$ cat src/rtl/cdb_pkg.sv
// Shared definitions for the common-data-bus arbiter: widths, source indices, payload layout.
// Latency: n/a (definitions only).
// Backpressure: n/a (definitions only).
package cdb_pkg;

  localparam int TAG_W  = 4;
  localparam int DATA_W = 32;
  localparam int NSRC   = 3;

  // Producer index; also the encoding driven on cdb_src.
  typedef enum logic [1:0] {
    SRC_ALU1 = 2'd0,
    SRC_ALU2 = 2'd1,
    SRC_LSB  = 2'd2
  } src_e;

  // Result payload as stored in each source FIFO: tag in the upper bits, value below.
  typedef struct packed {
    logic [TAG_W-1:0]  tag;
    logic [DATA_W-1:0] value;
  } cdb_payload_t;

  // Round-robin successor over the three sources.
  function automatic logic [1:0] next_src(input logic [1:0] k);
    return (k >= 2'(SRC_LSB)) ? 2'(SRC_ALU1) : k + 2'd1;
  endfunction

endpackage

$ cat src/rtl/cdb_src_fifo.sv
// Per-producer result FIFO feeding the CDB arbiter.
// Latency: a push is visible at the head (empty=0) the cycle after it is written.
// Backpressure: ready = count < DEPTH from registered state only; pushes while not ready are dropped.
//
// Ports: clk/rst (sync, active-high), rdy (global freeze), flush (empty everything),
//        push/din (write request + data), pop (remove head), dout (head data),
//        empty, ready, count (occupancy, log2(DEPTH)+1 bits).
module cdb_src_fifo #(
  parameter int DEPTH = 2,
  parameter int W     = 36
) (
  input  logic                       clk,
  input  logic                       rst,
  input  logic                       rdy,
  input  logic                       flush,
  input  logic                       push,
  input  logic                       pop,
  input  logic [W-1:0]               din,
  output logic [W-1:0]               dout,
  output logic                       empty,
  output logic                       ready,
  output logic [$clog2(DEPTH):0]     count
);

  localparam int PTR_W = $clog2(DEPTH);
  localparam int CNT_W = PTR_W + 1;

  logic [PTR_W-1:0] head_q, head_d;
  logic [PTR_W-1:0] tail_q, tail_d;
  logic [CNT_W-1:0] count_q, count_d;
  logic [W-1:0]     mem_q [DEPTH];
  logic [W-1:0]     mem_d [DEPTH];
  logic             wr_en;
  logic             rd_en;

  assign empty = (count_q == '0);
  assign ready = (count_q < CNT_W'(DEPTH));
  assign count = count_q;
  assign dout  = mem_q[head_q];

  assign wr_en = rdy && !flush && push && ready;
  assign rd_en = rdy && !flush && pop && !empty;

  always_comb begin
    head_d  = head_q;
    tail_d  = tail_q;
    count_d = count_q;
    mem_d   = mem_q;
    if (rdy && flush) begin
      head_d  = '0;
      tail_d  = '0;
      count_d = '0;
    end else begin
      if (wr_en) begin
        mem_d[tail_q] = din;
        tail_d        = tail_q + PTR_W'(1);
      end
      if (rd_en) begin
        head_d = head_q + PTR_W'(1);
      end
      count_d = count_q + CNT_W'(wr_en) - CNT_W'(rd_en);
    end
  end

  always_ff @(posedge clk) begin
    if (rst) begin
      head_q  <= '0;
      tail_q  <= '0;
      count_q <= '0;
    end else begin
      head_q  <= head_d;
      tail_q  <= tail_d;
      count_q <= count_d;
    end
  end

  // Storage needs no reset: count gates every read of it.
  always_ff @(posedge clk) begin
    mem_q <= mem_d;
  end

endmodule

$ cat src/rtl/cdb_arbiter.sv
// Round-robin scheduler of the common data bus over ALU1, ALU2 and the load/store buffer.
// Latency: a result pushed at edge E is broadcast at the earliest at edge E+1, for one cycle.
// Backpressure: per-source *_ready from FIFO occupancy; a push while not ready is dropped and sets overflow_err.
//
// Ports: clk/rst (sync, active-high), rdy (global freeze), rs_flush (discard all pending),
//        <src>_valid/_tag/_value/_ready for alu1, alu2, lsb,
//        cdb_valid/cdb_tag/cdb_value/cdb_src (registered broadcast), overflow_err (sticky).
module cdb_arbiter #(
  parameter int FIFO_DEPTH = 2,
  parameter int TAG_W      = 4,
  parameter int DATA_W     = 32
) (
  input  logic              clk,
  input  logic              rst,
  input  logic              rdy,
  input  logic              rs_flush,
  input  logic              alu1_valid,
  input  logic [TAG_W-1:0]  alu1_tag,
  input  logic [DATA_W-1:0] alu1_value,
  output logic              alu1_ready,
  input  logic              alu2_valid,
  input  logic [TAG_W-1:0]  alu2_tag,
  input  logic [DATA_W-1:0] alu2_value,
  output logic              alu2_ready,
  input  logic              lsb_valid,
  input  logic [TAG_W-1:0]  lsb_tag,
  input  logic [DATA_W-1:0] lsb_value,
  output logic              lsb_ready,
  output logic              cdb_valid,
  output logic [TAG_W-1:0]  cdb_tag,
  output logic [DATA_W-1:0] cdb_value,
  output logic [1:0]        cdb_src,
  output logic              overflow_err
);
  import cdb_pkg::*;

  localparam int PAY_W = TAG_W + DATA_W;
  localparam int CNT_W = $clog2(FIFO_DEPTH) + 1;

  logic [NSRC-1:0]  in_vld;
  logic [NSRC-1:0]  fifo_rdy;
  logic [NSRC-1:0]  fifo_empty;
  logic [NSRC-1:0]  pop;
  logic [PAY_W-1:0] in_dat    [NSRC];
  logic [PAY_W-1:0] fifo_dout [NSRC];
  logic [CNT_W-1:0] fifo_cnt  [NSRC];
  logic             active;

  logic [1:0]        rr_ptr_q,    rr_ptr_d;
  logic              cdb_valid_q, cdb_valid_d;
  logic [TAG_W-1:0]  cdb_tag_q,   cdb_tag_d;
  logic [DATA_W-1:0] cdb_value_q, cdb_value_d;
  logic [1:0]        cdb_src_q,   cdb_src_d;
  logic              overflow_q,  overflow_d;

  logic [1:0] order [NSRC];
  logic       grant_vld;
  logic [1:0] grant_idx;

  assign in_vld            = {lsb_valid, alu2_valid, alu1_valid};
  assign in_dat[SRC_ALU1]  = {alu1_tag, alu1_value};
  assign in_dat[SRC_ALU2]  = {alu2_tag, alu2_value};
  assign in_dat[SRC_LSB]   = {lsb_tag,  lsb_value};
  assign alu1_ready        = fifo_rdy[SRC_ALU1];
  assign alu2_ready        = fifo_rdy[SRC_ALU2];
  assign lsb_ready         = fifo_rdy[SRC_LSB];
  assign active            = rdy && !rs_flush;

  for (genvar g = 0; g < NSRC; g++) begin : g_fifo
    assign pop[g] = active && grant_vld && (grant_idx == 2'(g));

    cdb_src_fifo #(
      .DEPTH (FIFO_DEPTH),
      .W     (PAY_W)
    ) u_fifo (
      .clk   (clk),
      .rst   (rst),
      .rdy   (rdy),
      .flush (rs_flush),
      .push  (in_vld[g]),
      .pop   (pop[g]),
      .din   (in_dat[g]),
      .dout  (fifo_dout[g]),
      .empty (fifo_empty[g]),
      .ready (fifo_rdy[g]),
      .count (fifo_cnt[g])
    );
  end

  // Occupancy is exported by each FIFO for debug visibility; the arbiter only needs empty.
  logic unused_cnt;
  assign unused_cnt = ^{fifo_cnt[0], fifo_cnt[1], fifo_cnt[2]};

  // Walk the search order backwards so the earliest non-empty source in the order wins.
  always_comb begin
    order[0]  = rr_ptr_q;
    order[1]  = next_src(rr_ptr_q);
    order[2]  = next_src(next_src(rr_ptr_q));
    grant_vld = 1'b0;
    grant_idx = rr_ptr_q;
    for (int i = NSRC - 1; i >= 0; i--) begin
      if (!fifo_empty[order[i]]) begin
        grant_vld = 1'b1;
        grant_idx = order[i];
      end
    end
  end

  always_comb begin
    rr_ptr_d    = rr_ptr_q;
    cdb_valid_d = cdb_valid_q;
    cdb_tag_d   = cdb_tag_q;
    cdb_value_d = cdb_value_q;
    cdb_src_d   = cdb_src_q;
    overflow_d  = overflow_q;
    if (rdy) begin
      if (rs_flush) begin
        cdb_valid_d = 1'b0;
        rr_ptr_d    = 2'(SRC_ALU1);
      end else begin
        cdb_valid_d = grant_vld;
        if (grant_vld) begin
          {cdb_tag_d, cdb_value_d} = fifo_dout[grant_idx];
          cdb_src_d                = grant_idx;
          rr_ptr_d                 = next_src(grant_idx);
        end
        if ((in_vld & ~fifo_rdy) != '0) begin
          overflow_d = 1'b1;
        end
      end
    end
  end

  always_ff @(posedge clk) begin
    if (rst) begin
      rr_ptr_q    <= '0;
      cdb_valid_q <= 1'b0;
      cdb_tag_q   <= '0;
      cdb_value_q <= '0;
      cdb_src_q   <= '0;
      overflow_q  <= 1'b0;
    end else begin
      rr_ptr_q    <= rr_ptr_d;
      cdb_valid_q <= cdb_valid_d;
      cdb_tag_q   <= cdb_tag_d;
      cdb_value_q <= cdb_value_d;
      cdb_src_q   <= cdb_src_d;
      overflow_q  <= overflow_d;
    end
  end

  assign cdb_valid    = cdb_valid_q;
  assign cdb_tag      = cdb_tag_q;
  assign cdb_value    = cdb_value_q;
  assign cdb_src      = cdb_src_q;
  assign overflow_err = overflow_q;

endmodule

$ cat config.mk
export PLATFORM = asap7
export DESIGN_NAME = cdb_arbiter
export DESIGN_NICKNAME = d
export VERILOG_FILES = /design/src/rtl/cdb_pkg.sv /design/src/rtl/cdb_src_fifo.sv /design/src/rtl/cdb_arbiter.sv
export SDC_FILE = /design/constraint.sdc
export NUM_CORES = 1
export LEC_CHECK = 0
export BUFFER_PORTS_ARGS = -buffer_cell BUFx2_ASAP7_75t_R
export CORE_ASPECT_RATIO = 0.8
export CORE_UTILIZATION = 23
export CORNER = WC
export DETAILED_ROUTE_END_ITERATION = 8
export PLACE_DENSITY_LB_ADDON = 0.05
export SYNTH_ARGS = -nofsm -noshare
export SYNTH_HDL_FRONTEND = slang
export SYNTH_HIERARCHICAL = 1
export SYNTH_MINIMUM_KEEP_SIZE = 0
export SYNTH_SLANG_ARGS = --single-unit
$ cat constraint.sdc
# times in ps, capacitances in fF
create_clock -name clk -period 710 [get_ports clk]
set_input_delay 35.5 -clock clk [delete_from_list [all_inputs] [get_ports clk]]
set_output_delay 35.5 -clock clk [all_outputs]
set_load 3 [all_outputs]
* Word-level counts from Yosys, hierarchy flattened
Cells that the tools add are included.
** Word-level totals
- Output and inout port bits :: 43
- Bits in registers :: 270
- Word-level logic and storage cells :: 145
** Cells by class
- Multiplexer cells :: 39
- Add/sub/neg operators :: 15
- Reduce and logical (&&, ||, !) cells :: 38
- Bitwise logic cells :: 11
- Eq/ne operators :: 2
- $lt $le $gt $ge :: 19
** Operators with widths (number)
- two-way mux 36 bit :: 14
- bitwise mux 72 bit :: 3
- demux 36 bit (select 1 bit) :: 3
- binary-select mux 36 bit (select 2 bit) :: 1
- logical AND 1 bit :: 21
- >= comparator 2 bit, second input constant :: 9
- two-way mux 2 bit :: 8
- inverter 1 -> 2 bit :: 6
- < comparator 2 x 3 -> 1 bit, second input constant :: 3
- logical NOT 2 bit :: 4
- AND reduction 2 bit :: 4
- two-way mux 1 bit :: 7
- adder 1 bit, second input constant :: 6
- adder 2 x 1 -> 2 bit :: 3
- adder 2 x 1 -> 2 bit, second input constant :: 3
- binary-select mux 1 bit (select 2 bit) :: 3
- < comparator 2 x 1 -> 1 bit, second input constant :: 3
- < comparator 2 bit, second input constant :: 3
- AND reduction 3 bit :: 2
- subtractor 2 x 1 -> 2 bit :: 3
- logical NOT 1 bit :: 4
- bitwise AND 3 bit :: 1
- >= comparator 3 bit, second input constant :: 1
- inverter 2 -> 3 bit :: 1
- 7 further kinds :: 8

* Depth between registers and ports, before layout
Gate-level depths: netlist of run 1.
- Depth after elaboration :: 14
- Gate-level depth with buffers :: 14

* Cells and area by module
Netlist of run 1, hierarchy kept.
** By module, submodules not included
- cdb_src_fifo :: area an instance 49.616 um2, cells an instance 382, instances 3
- cdb_arbiter :: area an instance 44.469 um2, cells an instance 387, instances 1

* Worst setup path after synthesis of run 1
No wires, ideal clock.
- Path type :: reg-to-reg
- From :: reg g_fifo[1].u_fifo.count_q[1]
- To :: reg g_fifo[2].u_fifo.head_q
- Arrival time :: 614.6 ps
- Setup slack :: 67.3 ps
- Clock period less this slack :: 642.7 ps
- Setup time :: 28.1 ps
- Stages on the path, launching flop included :: 14
- Cells stage by stage :: DFFHQNx1 > BUFx3 > AND2x2 > INVx4 > OA211x2 > OR3x1 > BUFx6f > BUFx12f > OR3x1 > INVx2 > INVx1 > OR4x1 > XOR2x2 > AND2x2
** On the way
- Cells in the longest elaborated chain, start to end :: 10
** Ends and longest elaborated chain
- start: declaration :: line cdb_src_fifo.sv:30 : logic [CNT_W-1:0] count_q, count_d;
- start signal: assignment :: line cdb_src_fifo.sv:73 : count_q <= count_d;
- logical NOT 2 bit (*) :: line cdb_src_fifo.sv:36 : assign empty = (count_q == '0);
- net fifo_empty[1] :: line cdb_arbiter.sv:42 : logic [NSRC-1:0] fifo_empty;
- binary-select mux 1 bit (select 2 bit) :: line cdb_arbiter.sv:102 : if (!fifo_empty[order[i]]) begin
- two-way mux 1 bit (implied by the code) :: line cdb_arbiter.sv:102
- two-way mux 2 bit or two-way mux 1 bit (tied branches) (3 in a row) :: line cdb_arbiter.sv:102
- equality test 2 bit or logical AND 1 bit (tied branches) :: line cdb_arbiter.sv:70 : assign pop[g] = active && grant_vld && (grant_idx == 2'(g));
- logical AND 1 bit (*) :: line cdb_arbiter.sv:70
- net pop[2] :: line cdb_arbiter.sv:43 : logic [NSRC-1:0] pop;
- logical AND 1 bit (*) (2 in a row) :: line cdb_src_fifo.sv:42 : assign rd_en = rdy && !flush && pop && !empty;
- end signal: assignment :: line cdb_src_fifo.sv:67 : head_q <= '0;
- end signal: assignment :: line cdb_src_fifo.sv:71 : head_q <= head_d;
- end: declaration :: line cdb_src_fifo.sv:28 : logic [PTR_W-1:0] head_q, head_d;
The timed path passes the listed nets; every way through them passes the cells marked *. The select of a mux whose other input is x is not followed.
A chain may end at the register's enable or synchronous reset.

* Final worst setup path of run 1
- From :: reg g_fifo[2].u_fifo.count_q[0]
- To :: reg g_fifo[0].u_fifo.head_q
** On the way
- Cells in the longest elaborated chain, start to end :: 10
** Ends and longest elaborated chain (line)
- start: declaration :: cdb_src_fifo.sv:30
- start signal: assignment :: cdb_src_fifo.sv:73
- logical NOT 2 bit (*) :: cdb_src_fifo.sv:36
- net fifo_empty[2] :: cdb_arbiter.sv:42
- binary-select mux 1 bit (select 2 bit) :: cdb_arbiter.sv:102
- two-way mux 1 bit (implied by the code) :: cdb_arbiter.sv:102
- two-way mux 2 bit or two-way mux 1 bit (tied branches) (3 in a row) :: cdb_arbiter.sv:102
- logical NOT 2 bit or logical AND 1 bit (tied branches) :: cdb_arbiter.sv:70
- logical AND 1 bit (*) :: cdb_arbiter.sv:70
- net pop[0] :: cdb_arbiter.sv:43
- logical AND 1 bit (*) (2 in a row) :: cdb_src_fifo.sv:42
- end signal: assignment :: cdb_src_fifo.sv:67
- end signal: assignment :: cdb_src_fifo.sv:71
- end: declaration :: cdb_src_fifo.sv:28
Marked as above.

==> flow_metrics.env, run 1 <==
export IMPL_core_area_sq_um=830
export IMPL_nets=2181
export IMPL_hold_violations=0
export IMPL_route_m4_wl_um=205
export IMPL_path_max_fanout=10
export IMPL_grt_overflow_total=0
export IMPL_numPortBuffers=157
export IMPL_hold_path_endpoint="g_fifo[0].u_fifo/tail_q"
export IMPL_skew_ps=13.6
export IMPL_slew_headroom=0.250
export IMPL_synth_area_leaders="DFFHQNx1 (41%), OA21x2 (14%), NOR2x1 (10%)"
export IMPL_num_io_pins=158
export IMPL_fmax_mhz=1740
export IMPL_grt_use_total=0.0659
export IMPL_min_path_type="input port to flip-flop"
export IMPL_required_ps=819
export IMPL_clk_latency_ps=132
export IMPL_rsz0062_at_grt="no"
export IMPL_final_cells=2316
export IMPL_synth_seq_cells=270
export IMPL_slowest_delay_ps=106
export IMPL_wl_m3_mm=2.41
export IMPL_cts_sinks=270
export IMPL_antennaDiodeCount=0
export IMPL_start_kind="flip-flop"
export IMPL_synth_commonest_cells="DFFHQNx1 (270), OA21x2 (268), NOR2x1 (226)"
export IMPL_placementRows=95
export IMPL_async_flop_share=0
export IMPL_grt_pass1_vias=13600
export IMPL_post_drt_via_cell_ratio=6.17
export IMPL_grt_busiest_layer="M2"
export IMPL_r2r_end="g_fifo[0].u_fifo/head_q"
export IMPL_yosysSeqAreaShare=0.407
export IMPL_drc=0
export IMPL_path_cells="AND2x2 > AND2x2 > NAND3x2 > AND3x4 > AND4x2 > INVx1 > OR4x1 > XOR2x2 > AND2x2"
export IMPL_ys_flop_type="DFFHQNx1"
export IMPL_clk_path_buf_depth=3
export IMPL_drive_above_1_share=0.508
export IMPL_startpoint="g_fifo[2].u_fifo/count[0]"
export IMPL_dieArea_sq_um=961
export IMPL_netlist_area_sq_um=193
export IMPL_cts_setup_buffers=0
export IMPL_dr_total_vias=14300
export IMPL_period_minus_slack_ps=575
export IMPL_criticalPathCategory="flip-flop to flip-flop"
export IMPL_synth_distinct_cells=37
export IMPL_p_leak_nw=2990
export IMPL_ctsRootBufferMaster="BUFx8"
export IMPL_maxCapViolations=0
export IMPL_synth_area_per_cell_sq_um=0.126
export IMPL_wl_m2_mm=2.57
export IMPL_post_drt_wl_per_cell_um=2.32
export IMPL_r2r_start="g_fifo[2].u_fifo/count[0]"
export IMPL_path_clk_slew_ps=22
export IMPL_final_setup_tns_ps=0
export IMPL_grt_max_degree=41
export IMPL_yosysTopAreaCell="DFFHQNx1"
export IMPL_synth_most_common_cell="DFFHQNx1"
export IMPL_end_kind="flip-flop"
export IMPL_ir_drop_v=0.00181
export IMPL_drt_antenna_violating_nets=0
export IMPL_setup_viol=0
export IMPL_yosysWarningCount=35
export IMPL_numCtsBuffers=19
export IMPL_synth_nets=1648
export IMPL_drt_iter0_markers=155
export IMPL_grtUsagem2=0.167
export IMPL_reg2regPathDepth=9
export IMPL_cpMostUsedCell="AND2x2"
export IMPL_status="finished, final reports clean"
export IMPL_die_w_um=34.4
export IMPL_yosysTopAreaCellShare=0.407
export IMPL_maxSlewViolCount=0
export IMPL_m4_usage=0.0125
export IMPL_worst_pin_slew_ps=240
export IMPL_grt_pass1_wl_mm=7.89
export IMPL_power_density_nw_per_um2=4850
export IMPL_start_util=0.233
export IMPL_place_hpwl_mm=3.91
export IMPL_hold_depth=3
export IMPL_grt_use_m3=0.127
export IMPL_crit_slowest_cell="DFFHQNx1"
export IMPL_dp_cells=1849
export IMPL_fin_crit_sh=0.810
export IMPL_crit_arrival_ps=684
export IMPL_routed_wl_mm=5.37
export IMPL_htreeDepth=1
export IMPL_cts_tree="done"
export IMPL_ff2ff_setup_slack_ps=135
export IMPL_area_growth_pct=25.0
export IMPL_first_pass_iters=3
export IMPL_gp_congestion=0.537
export IMPL_synthCells=1533
export IMPL_die_h_um=27.9
export IMPL_min_from="rs_flush"
## critical path, delay by kind of cell (launching register included)
family | cells | cell delay (ps)
flip-flops | 1 | 106
XOR/XNOR | 1 | 51
AND/OR/NAND/NOR | 7 | 368
buffers and inverters | 1 | 24
## worst max-delay path by stage
stage / endpoint / cells after the start
after detailed placement: g_fifo[0].u_fifo/head_q / 9
after floorplan: g_fifo[2].u_fifo/head_q / 13
final: g_fifo[0].u_fifo/head_q / 9
after CTS: g_fifo[0].u_fifo/head_q / 9
after global routing: g_fifo[0].u_fifo/head_q / 9
after global placement: g_fifo[0].u_fifo/head_q / 9
## flip-flops by register name (all words and copies together), names as in the netlist
signal / flops
cdb_src: 2
cdb_tag: 4
cdb_valid: 1
cdb_value: 32
g_fifo.u_fifo/count: 6
g_fifo.u_fifo/head_q: 3
g_fifo.u_fifo/mem_q: 216
g_fifo.u_fifo/tail_q: 3
overflow_err: 1
rr_ptr_q: 2
## layout make-up
| class | count | area (sq um) |
|---|---|---|
| Multi-Input combinational cell | 972 | 93.3 |
| Inverter | 179 | 8.00 |
| Tap cell | 238 | 6.94 |
| Clock inverter | 2 | 0.496 |
| Fill cell | 4119 | 588 |
| Clock buffer | 31 | 7.87 |
| Sequential cell | 270 | 78.8 |
| Timing Repair Buffer | 624 | 46.3 |
## report_power, final
part	internal [mW]	switching, mW	leakage (nW)
registers	0.476	0.0513	821
logic	0.199	0.121	2000
clock network	0.183	0.140	173
total	0.857	0.312	2990
## what timing repair did
item | in CTS | in global routing
gates resized for setup | 0 | 0
hold endpoints to repair | 232 | 51
hold buffers | 379 | 55
## stage by stage
step	total power, mW	hold slack, ps	utilization	area [sq um]	worst slack, ps
finish	1.17	6.04	0.291	242	135
global route	1.22	1.47	0.291	242	112
CTS	1.18	-60.4	0.287	238	132
detailed placement	0.810	76.4	0.243	202	142
global placement	0.810	76.4	0.243	202	148
floorplan	0.764	48.2	-	193	67.3
## placed cells by master (no fill, tap or decap), drive strengths merged, types with 2 or more instances in the layout
cell type / synthesis / layout
BUF: 112 / 655
DFFHQN: 270 / 270
OA21: 268 / 268
AO21: 250 / 250
NOR2: 226 / 226
INV: 179 / 180
NAND2: 112 / 112
AND3: 43 / 43
AND2: 15 / 15
OA211: 9 / 9
AND4: 9 / 9
AND5: 9 / 9
OR3: 5 / 5
OA31: 5 / 5
AOI21: 4 / 4
OR4: 3 / 3
XOR2: 3 / 3
XNOR2: 3 / 3
NAND3: 2 / 2
## layer usage
metal,share of wire,vias to the layer above
M1,-,6046
M2,0.48,7749
M3,0.45,371
M4,0.038,126
M5,0.034,0
M6,0,0
M7,0,-
## kinds of logic (layout without fill, tap and decap cells)
group / Yosys count / count (layout) / share of synthesized area
compound gates: 540 / 540 / 0.277
xor+xnor: 6 / 6 / 0.00498
buf+inv: 291 / 836 / 0.110
flops: 270 / 270 / 0.407
simple gates: 426 / 426 / 0.200
No activity file was read; power rests on OpenSTA's default activity.
==> run 2, diff against run 1 <==
ABC_AREA = 1   (was not set)
clock period = 603 ps   (was 710 ps; I/O delays follow)
==> flow_metrics.env, run 2 <==
export IMPL_status="finished, final reports clean"
export IMPL_synth_commonest_cells="INVx1 (309), DFFHQNx1 (270), OAI21x1 (251)"
export IMPL_ir_drop_v=0.00249
export IMPL_largest_register_ffs=216
export IMPL_clk_latency_ps=132
export IMPL_num_io_pins=158
export IMPL_yosysWarningCount=35
export IMPL_clk_path_buf_depth=3
export IMPL_fillers=5188
export IMPL_timing_hold_ws_ps=7.62
export IMPL_path_max_fanout=24
export IMPL_die_h_um=31.9
export IMPL_antennaDiodeCount=0
export IMPL_p_leak_nw=3470
export IMPL_start_util=0.232
export IMPL_die_w_um=39.3
export IMPL_grt_pass1_wl_mm=10.3
export IMPL_numPortBuffers=157
export IMPL_cts_setup_buffers=0
export IMPL_post_drt_via_cell_ratio=6.38
export IMPL_start_kind="flip-flop"
export IMPL_drt_antenna_violating_nets=0
export IMPL_yosysSeqAreaShare=0.307
export IMPL_criticalPathCategory="flip-flop to flip-flop"
export IMPL_grt_pass1_vias=16900
export IMPL_synth_most_common_cell="INVx1"
export IMPL_async_flop_share=0
export IMPL_fin_crit_sh=0.949
export IMPL_ctsRootBufferMaster="BUFx8"
export IMPL_dieArea_sq_um=1250
export IMPL_synth_nets=2041
export IMPL_multi_input_area_sq_um=145
export IMPL_htreeDepth=1
export IMPL_cp_top_family="compound AO/OA/AOI/OAI gates"
export IMPL_netlist_area_sq_um=257
export IMPL_seqCellArea_sq_um=78.9
export IMPL_yosysTopAreaCell="DFFHQNx1"
export IMPL_synthCells=1926
export IMPL_synth_seq_cells=270
export IMPL_place_hpwl_mm=4.95
export IMPL_grt_use_total=0.0668
export IMPL_maxSlewViolCount=0
export IMPL_gp_congestion=0.536
export IMPL_setup_ws_ps=30.8
export IMPL_required_ps=703
export IMPL_cts_sinks=270
export IMPL_core_area_sq_um=1110
export IMPL_crit_slowest_cell="DFFHQNx1"
export IMPL_dp_cells=2268
export IMPL_ys_flop_type="DFFHQNx1"
export IMPL_power_density_nw_per_um2=4720
export IMPL_rsz0062_at_grt="no"
export IMPL_final_common_cell="BUFx2"
export IMPL_final_setup_tns_ps=0
export IMPL_final_cells=2711
export IMPL_synth_area_per_cell_sq_um=0.133
export IMPL_routed_wl_mm=6.94
export IMPL_pre_cts_ws_ps=25.0
export IMPL_numCtsBuffers=20
export IMPL_slowest_delay_ps=110
export IMPL_first_pass_iters=4
export IMPL_cts_tree="done"
export IMPL_drive_above_1_share=0.379
export IMPL_synth_distinct_cells=27
export IMPL_grt_max_degree=64
export IMPL_largest_register="g_fifo.u_fifo/mem_q"
export IMPL_fmax_mhz=1750
export IMPL_yosysTopAreaCellShare=0.307
export IMPL_hold_violations=0
export IMPL_cpMostUsedCell="NAND2x1"
export IMPL_min_path_type="input port to flip-flop"
export IMPL_crit_arrival_ps=672
export IMPL_drt_iter0_markers=189
export IMPL_drc=0
export IMPL_period_minus_slack_ps=572
export IMPL_path_clk_slew_ps=23
export IMPL_route_m4_wl_um=207
export IMPL_slew_headroom=0.0951
export IMPL_path_cells="BUFx2 > AND2x2 > OAI21x1 > NAND2x1 > NAND2x1 > OA21x2 > INVx4 > BUFx3 > AO21x1 > AOI21x1"
export IMPL_post_drt_wl_per_cell_um=2.56
export IMPL_setup_viol=0
export IMPL_area_growth_pct=18.5
export IMPL_wl_m2_mm=3.21
export IMPL_synth_area_leaders="DFFHQNx1 (31%), NAND3x1 (14%), NAND2x2 (12%)"
export IMPL_final_cell_mix="BUFx2 (586), INVx1 (309), DFFHQNx1 (262)"
export IMPL_skew_ps=13.9
export IMPL_wl_m3_mm=3.37
export IMPL_worst_pin_slew_ps=290
export IMPL_path_buf_inv=3
export IMPL_grt_overflow_total=0
export IMPL_nets=2536
export IMPL_placementRows=110
export IMPL_dr_total_vias=17300
export IMPL_final_util=0.274
export IMPL_maxCapViolations=0
export IMPL_end_kind="flip-flop"
## run 2: cell count changes in the layout (fill, tap and decap cells not counted), moves of 90 or more
cell     change
OA21x2     -255
OAI21x1    +251
NAND3x1    +224
NAND2x2    +211
INVx1      +137
AOI21x1    +112
NOR2x1      -95
NAND2x1     -90
## run 2: layer usage
layer | vias to the layer above | global-route usage | share of wire
M7 | - | 0 | 0
M6 | 0 | 0 | 0
M5 | 0 | 0.00931 | 0.023
M4 | 130 | 0.00949 | 0.030
M3 | 398 | 0.137 | 0.48
M2 | 9632 | 0.166 | 0.46
M1 | 7124 | - | -
## run 2: area by class of cell
| class | count | area share |
|---|---|---|
| Multi-Input combinational cell | 1182 | 0.478 |
| Timing Repair Buffer | 622 | 0.158 |
| Inverter | 325 | 0.0491 |
| Clock inverter | 5 | 0.00134 |
| Clock buffer | 31 | 0.0279 |
| Tap cell | 276 | 0.0265 |
| Sequential cell | 270 | 0.260 |
## run 2: tightest hold or removal path: stages
cell and delay (ps):
BUFx2 23, BUFx2 27, BUFx2 32, NAND3x1 30, NAND2x2 15
## run 2: timing repair
action	CTS	global route
resized for setup	0	3
setup endpoints to repair	0	5
endpoints found under the hold margin	227	0
hold buffers	404	0
## run 2: power by group
part	internal (mW)	switching, mW	total, mW
clock network	0.234	0.174	0.408
registers	0.535	0.0329	0.568
logic	0.171	0.287	0.460
## run 2: cell families after synthesis
group           after synthesis  share of synthesized area
simple gates                636                      0.334
buf+inv                     474                      0.128
compound gates              546                      0.232
flops                       270                      0.307
## run 2: path summary, 6_finish.rpt
check,start,to,slack (ps),cells past startpoint
worst max-delay path,rr_ptr_q[1],cdb_value[5],31,10
worst min-delay path,alu2_tag[2],g_fifo[1].u_fifo/mem_q[34],8,5
worst min register to register,g_fifo[0].u_fifo/mem_q[60],g_fifo[0].u_fifo/mem_q[60],90,3
worst max register to register,rr_ptr_q[1],cdb_value[5],31,10
## run 2: metrics by stage
stage                     instance area, sq um  total power, mW
after floorplan                            257            0.946
after global placement                     264             1.02
after detailed placement                   264             1.02
after CTS                                  303             1.46
after global routing                       304             1.50
final                                      304             1.44
